File: config.mk
export PLATFORM = asap7
export DESIGN_NAME = mem_arbiter
export DESIGN_NICKNAME = d
export VERILOG_FILES = /design/src/rtl/mem_arbiter_pkg.sv /design/src/rtl/mem_arb_rd_pipe.sv /design/src/rtl/mem_arbiter.sv
export SDC_FILE = /design/constraint.sdc
export NUM_CORES = 1
export LEC_CHECK = 0
export BUFFER_PORTS_ARGS = -buffer_cell BUFx4_ASAP7_75t_R
export CAP_MARGIN = 40
export CORE_ASPECT_RATIO = 1.75
export CORE_MARGIN = 0.5
export CORE_UTILIZATION = 30
export CORNER = TC
export CTS_BUF_LIST = BUFx8_ASAP7_75t_R BUFx16f_ASAP7_75t_R
export CTS_CLUSTER_DIAMETER = 40
export CTS_CLUSTER_SIZE = 20
export DETAILED_ROUTE_END_ITERATION = 8
export HOLD_SLACK_MARGIN = 5.0
export PLACE_DENSITY = 0.71
export REMOVE_ABC_BUFFERS = 1
export SYNTH_ARGS = -nofsm -noshare
export SYNTH_HDL_FRONTEND = slang
export SYNTH_SLANG_ARGS = --single-unit
File: constraint.sdc
# times in ps, capacitances in fF
create_clock -name clk -period 665 [get_ports clk]
set_input_delay 133 -clock clk [delete_from_list [all_inputs] [get_ports clk]]
set_output_delay 133 -clock clk [all_outputs]
set_load 1 [all_outputs]
File: src/rtl/mem_arbiter_pkg.sv
// Shared datapath typedefs plus the MEM arbiter owner/state encodings and read-return tag.
package mem_arbiter_pkg;

  typedef enum logic [1:0] {
    REG_OP_NONE  = 2'd0,
    REG_OP_LOAD  = 2'd1,
    REG_OP_STORE = 2'd2
  } reg_op_t;

  typedef enum logic [2:0] {
    ALU_OP_ADD  = 3'd0,
    ALU_OP_SUB  = 3'd1,
    ALU_OP_AND  = 3'd2,
    ALU_OP_OR   = 3'd3,
    ALU_OP_XOR  = 3'd4,
    ALU_OP_PASS = 3'd5
  } alu_op_t;

  typedef enum logic {
    ARB_OWNER_CPU = 1'b0,
    ARB_OWNER_LDR = 1'b1
  } arb_owner_t;

  typedef enum logic {
    ARB_IDLE = 1'b0,
    ARB_OWN  = 1'b1
  } arb_state_t;

  typedef struct packed {
    logic       valid;
    arb_owner_t owner;
  } arb_rd_tag_t;

  function automatic arb_owner_t arb_other(input arb_owner_t owner);
    return (owner == ARB_OWNER_CPU) ? ARB_OWNER_LDR : ARB_OWNER_CPU;
  endfunction

endpackage

File: src/rtl/mem_arb_rd_pipe.sv
// Read-return tag pipe: carries {valid, owner} of each accepted read for MEM_LATENCY cycles so the
// returning mem_rdata can be steered to the requester that issued it.
module mem_arb_rd_pipe
  import mem_arbiter_pkg::*;
#(
  parameter int unsigned MEM_LATENCY = 1
) (
  input  logic        clk,
  input  logic        rst,
  input  arb_rd_tag_t tag_i,
  output arb_rd_tag_t tag_o,
  output logic        inflight_o
);

  arb_rd_tag_t [MEM_LATENCY-1:0] pipe_q;

  // NOTE: sequential state uses non-blocking assignments; the pipe is reset as a whole because a stale
  // valid bit surviving reset would deliver a phantom read.
  always_ff @(posedge clk or posedge rst) begin
    if (rst) begin
      pipe_q <= '0;
    end else begin
      pipe_q[0] <= tag_i;
      for (int i = 1; i < int'(MEM_LATENCY); i++) begin
        pipe_q[i] <= pipe_q[i-1];
      end
    end
  end

  assign tag_o = pipe_q[MEM_LATENCY-1];

  // NOTE: every combinational output gets a default before any conditional update, so no latch is inferred.
  always_comb begin
    inflight_o = 1'b0;
    for (int i = 0; i < int'(MEM_LATENCY); i++) begin
      inflight_o = inflight_o | pipe_q[i].valid;
    end
  end

endmodule

File: src/rtl/mem_arbiter.sv
// Shares the MEM port between the CPU and the loader/debug port: req/gnt, locked bursts bounded by
// MAX_BURST, tagged read return. Define ARB_ROUND_ROBIN_EN for round-robin tie-breaks from IDLE.
module mem_arbiter
  import mem_arbiter_pkg::*;
#(
  parameter int unsigned ADDR_WIDTH  = 16,
  parameter int unsigned DATA_WIDTH  = 8,
  parameter int unsigned MEM_LATENCY = 1,
  parameter int unsigned MAX_BURST   = 4
) (
  input  logic                  clk,
  input  logic                  rst,
  input  logic                  cpu_req,
  input  logic                  cpu_we,
  input  logic                  cpu_lock,
  input  logic [ADDR_WIDTH-1:0] cpu_addr,
  input  logic [DATA_WIDTH-1:0] cpu_wdata,
  output logic                  cpu_gnt,
  output logic                  cpu_rvalid,
  output logic [DATA_WIDTH-1:0] cpu_rdata,
  input  logic                  ldr_req,
  input  logic                  ldr_we,
  input  logic                  ldr_lock,
  input  logic [ADDR_WIDTH-1:0] ldr_addr,
  input  logic [DATA_WIDTH-1:0] ldr_wdata,
  output logic                  ldr_gnt,
  output logic                  ldr_rvalid,
  output logic [DATA_WIDTH-1:0] ldr_rdata,
  output logic                  mem_en,
  output logic                  mem_we,
  output logic [ADDR_WIDTH-1:0] mem_addr,
  output logic [DATA_WIDTH-1:0] mem_wdata,
  input  logic [DATA_WIDTH-1:0] mem_rdata,
  output logic                  busy
);

  localparam int unsigned CNT_W = 4;
  localparam logic [CNT_W-1:0] BURST_LAST = CNT_W'(MAX_BURST - 1);

  arb_state_t            state_q, state_d;
  arb_owner_t            owner_q, owner_d;
  arb_owner_t            idle_winner, other;
  logic [CNT_W-1:0]      burst_cnt_q, burst_cnt_d;
  logic                  own_req, own_lock, own_we, oth_req, grant, rd_inflight;
  logic [ADDR_WIDTH-1:0] own_addr;
  logic [DATA_WIDTH-1:0] own_wdata;
  arb_rd_tag_t           rd_tag_in, rd_tag_out;

  assign other     = arb_other(owner_q);
  assign own_req   = (owner_q == ARB_OWNER_LDR) ? ldr_req   : cpu_req;
  assign own_lock  = (owner_q == ARB_OWNER_LDR) ? ldr_lock  : cpu_lock;
  assign own_we    = (owner_q == ARB_OWNER_LDR) ? ldr_we    : cpu_we;
  assign own_addr  = (owner_q == ARB_OWNER_LDR) ? ldr_addr  : cpu_addr;
  assign own_wdata = (owner_q == ARB_OWNER_LDR) ? ldr_wdata : cpu_wdata;
  assign oth_req   = (owner_q == ARB_OWNER_LDR) ? cpu_req   : ldr_req;
  assign grant     = (state_q == ARB_OWN) && own_req;

`ifdef ARB_ROUND_ROBIN_EN
  arb_owner_t last_owner_q;

  always_ff @(posedge clk or posedge rst) begin
    if (rst) begin
      last_owner_q <= ARB_OWNER_CPU;
    end else if (grant) begin
      last_owner_q <= owner_q;
    end
  end

  always_comb begin
    idle_winner = ARB_OWNER_CPU;
    if (cpu_req && ldr_req) begin
      idle_winner = arb_other(last_owner_q);
    end else if (ldr_req) begin
      idle_winner = ARB_OWNER_LDR;
    end
  end
`else
  assign idle_winner = ldr_req ? ARB_OWNER_LDR : ARB_OWNER_CPU;
`endif

  always_ff @(posedge clk or posedge rst) begin
    if (rst) begin
      state_q     <= ARB_IDLE;
      owner_q     <= ARB_OWNER_CPU;
      burst_cnt_q <= '0;
    end else begin
      state_q     <= state_d;
      owner_q     <= owner_d;
      burst_cnt_q <= burst_cnt_d;
    end
  end

  always_comb begin
    state_d     = state_q;
    owner_d     = owner_q;
    burst_cnt_d = '0;
    case (state_q)
      ARB_IDLE: begin
        if (cpu_req || ldr_req) begin
          state_d = ARB_OWN;
          owner_d = idle_winner;
        end
      end
      ARB_OWN: begin
        // A locked owner keeps the port unless the other side has already waited through the burst limit.
        if (own_req && own_lock && (!oth_req || (burst_cnt_q < BURST_LAST))) begin
          owner_d = owner_q;
        end else if (oth_req) begin
          owner_d = other;
        end else if (own_req) begin
          owner_d = owner_q;
        end else begin
          state_d = ARB_IDLE;
        end
      end
      default: state_d = ARB_IDLE;
    endcase

    if ((state_q == ARB_OWN) && (state_d == ARB_OWN) && (owner_d == owner_q)) begin
      burst_cnt_d = (burst_cnt_q == BURST_LAST) ? burst_cnt_q : burst_cnt_q + CNT_W'(1);
    end
  end

  always_comb begin
    cpu_gnt   = 1'b0;
    ldr_gnt   = 1'b0;
    mem_en    = 1'b0;
    mem_we    = 1'b0;
    mem_addr  = '0;
    mem_wdata = '0;
    if (grant) begin
      mem_en    = 1'b1;
      mem_we    = own_we;
      mem_addr  = own_addr;
      mem_wdata = own_wdata;
      cpu_gnt   = (owner_q == ARB_OWNER_CPU);
      ldr_gnt   = (owner_q == ARB_OWNER_LDR);
    end
  end

  assign rd_tag_in = '{valid: grant && !own_we, owner: owner_q};

  mem_arb_rd_pipe #(
    .MEM_LATENCY (MEM_LATENCY)
  ) u_rd_pipe (
    .clk        (clk),
    .rst        (rst),
    .tag_i      (rd_tag_in),
    .tag_o      (rd_tag_out),
    .inflight_o (rd_inflight)
  );

  assign cpu_rvalid = rd_tag_out.valid && (rd_tag_out.owner == ARB_OWNER_CPU);
  assign ldr_rvalid = rd_tag_out.valid && (rd_tag_out.owner == ARB_OWNER_LDR);
  assign cpu_rdata  = cpu_rvalid ? mem_rdata : '0;
  assign ldr_rdata  = ldr_rvalid ? mem_rdata : '0;
  assign busy       = (state_q == ARB_OWN) || rd_inflight;

endmodule

==> run metrics <==
status=complete, no violations; FILL cells=224; worst r2r dst=burst_cnt_q[1]$_DFFE_PP0P_; CP Capture Type=output port; Clock power frac=24.0%; reg2reg setup slack=349 ps; area leader, netlist=DFFASRHQNx1; Final Hold Viols=0; Commonest cells post-synth=25 x AO32x1, 15 x AND2x2, 9 x NOR2x1; largest net degree at the start of global routing=30; max cap viols=0; Vias per Instance=5.63; Buffers on Ports=110; routed length per placed instance=1.60 um; vias in the first global route=1,578; total CTS buffers=3; FMAX=2210 MHz; global-route wire length before repair=710 um; headroom to the max-slew limit=44.6%; Hold Startpoint=owner_q$_DFF_PP0_; R2R depth=4; Avg Cell Area, Syn=0.116 um^2; GRT Total Usage=10.1%; worst skew pair latency=42 ps; CORE AREA=39.8 um^2; DR vias=1,555; Final Slew Violations=0; Worst-Margin Slew=177 ps; Area after DPL=24.7 um^2; M2 wire length=128 um; critical path required time=532 ps; Leakage=25.1 nW; final wirelength=442 um; clock tree buffer depth=2; chip height=9.44 um; Clock Sinks=8; RSZ-0062 raised after global routing=false; CTS-repair resized insts=0; worst reg2reg startpoint=state_q$_DFF_PP0_; M3 wire length=217 um; Seq/Total Area, Yosys=24.8%; clock-pin slew on the worst setup and hold paths=10 ps; Site Rows=31; register area=3.03 um^2; design area=25.2 um^2; Boundary Pins=111; critical path's slowest cell=NOR2x1; setup TNS=0 ps; CTS Hold Bufs=0; hold endpoint=u_rd_pipe.tag_o[0]$_DFF_PP0_; final worst-path cycle share=68.2%; Setup-failing EPs final=0; Hold/Removal Path Class=reg2reg; Largest stage delay, worst path=61 ps; Comb pwr share=55.8%; ys async rst share=100%; initial drt markers=31; Power Density=3390 nW/um^2; CTS root buf=BUFx8; top post-synthesis cells by area=DFFASRHQNx1 25%, AO32x1 24%, AND2x2 11%; Worst Clk Skew=1.01 ps; worst-case vdd ir drop=1.33 mV; # nets final=280; Net Sw Frac=31.5%; Initial Utilization=30.7%; DR WL M4=85 um; Worst path most repeated cell=BUFx4; Data arrival, critical path=320 ps; share of cells above drive strength 1=64.5%; Pint=0.0586 mW; multi-input logic area=7.87 um^2; Synth Cell Area=12.2 um^2; kind of critical path=in2out; TritonCTS clock tree=built; Post-Syn Instances=105; cell with the most instances after synthesis=AO32x1; ys flop type=DFFASRHQNx1; critical path cell sequence=BUFx4 -> NAND2x1 -> NOR2x1 -> AO32x1 -> BUFx4; DRC Markers=0; Ys Warns=1; antenna-violating nets left=0; Area Growth Syn to Fin=106%; setup bufs post-CTS=0; Post-DP HPWL=383 um; Worst Hold Path Cells=1; Startpoint Class=primary input; GR Overflow Total=0; Synth Register Bits=8; Synth cell types=23; die area=55.0 um^2; Inserted Diodes=0; Seq pwr share=20.2%; Die Width=5.82 um; top cell type's share of synthesized area=24.8%; drt pass-1 iters=3; RePlAce Congestion=0.594; Clock H-tree levels=1; top sig layer=M5; CP max FO=25; P_sw=0.0270 mW; Period minus WS final=453 ps
per-layer routing:
metal  GRT usage, %  up-vias
M1                -      609
M7                0        -
M4             7.82       15
M5             2.79        0
M2             17.4      769
M3             21.0      162
M6                0        0
area by class of cell:
cell class	instances	share of cell area (%)
Timing Repair Buffer	110	44.5
Inverter	9	1.62
Clock buffer	3	2.08
Sequential cell	8	12.0
Tie cell	8	1.39
Multi-Input combinational cell	76	31.2
Tap cell	62	7.17
sequential cells by signal (all words and copies together) (netlist names):
| signal | flops |
|---|---|
| burst_cnt_q | 4 |
| owner_q | 1 |
| state_q | 1 |
| u_rd_pipe.inflight_o | 1 |
| u_rd_pipe.tag_o | 1 |
cells in the final DEF, fill, tap and decap left out:
cell type	n
INVx1	8
OA21x2	3
BUFx8	3
XNOR2x2	1
BUFx4	110
TIEHIx1	8
OR3x1	1
NOR2x1	9
OR4x2	1
NAND3x1	1
DFFASRHQNx1	8
OAI21x1	1
AO32x1	25
AND2x2	15
AO21x1	2
AND3x1	8
OR5x1	1
INVx2	1
NAND2x1	3
AOI211x1	1
OA211x2	2
AO221x2	1
OR2x2	1
per-stage QoR:
stage | cells | hold slack [ps] | utilization (%) | worst slack [ps] | total power [mW]
2_1_floorplan | 101 | 70.9 | - | 285 | 0.0371
3_3_place_gp | 273 | 79.0 | 62.1 | 219 | 0.0646
3_5_place_dp | 273 | 77.9 | 62.1 | 215 | 0.0651
4_1_cts | 276 | 78.6 | 63.4 | 214 | 0.0857
5_1_grt | 276 | 81.2 | 63.4 | 207 | 0.0882
6_report | 276 | 80.3 | 63.4 | 212 | 0.0856
cells by family (layout without fill, tap and decap cells):
family	count (synthesis)	after routing	synth area share (%)
other	1	8	0.358
XOR/XNOR	1	1	1.31
AND/OR/NAND/NOR	40	40	29.7
AO/OA/AOI/OAI	35	35	33.4
flip-flops	8	8	24.8
buffers and inverters	20	122	10.4
critical path: cells and delay by family:
kind | cells | cell delay (ps)
AO/OA/AOI/OAI | 1 | 56
buffers and inverters | 2 | 52
AND/OR/NAND/NOR | 2 | 76
how the worst max path moves through the flow:
| stage | from | endpoint | slack, ps | cells past startpoint |
|---|---|---|---|---|
| final | cpu_req | mem_wdata[0] | 212 | 5 |
| after global routing | cpu_req | mem_wdata[0] | 207 | 5 |
| after CTS | cpu_req | mem_addr[0] | 214 | 5 |
| after detailed placement | cpu_req | mem_addr[0] | 215 | 5 |
| after global placement | cpu_req | mem_wdata[0] | 219 | 5 |
| after floorplan | cpu_req | mem_addr[0] | 285 | 3 |
power by group through the flow:
stage | clock (mW) | sequential, mW | combinational, mW
after floorplan | 0 | 0.0169 | 0.0202
after global placement | 0 | 0.0174 | 0.0473
after detailed placement | 0 | 0.0174 | 0.0477
after CTS | 0.0206 | 0.0172 | 0.0479
after global routing | 0.0211 | 0.0175 | 0.0496
final | 0.0206 | 0.0173 | 0.0478
Power figures use the tool's default switching activity.
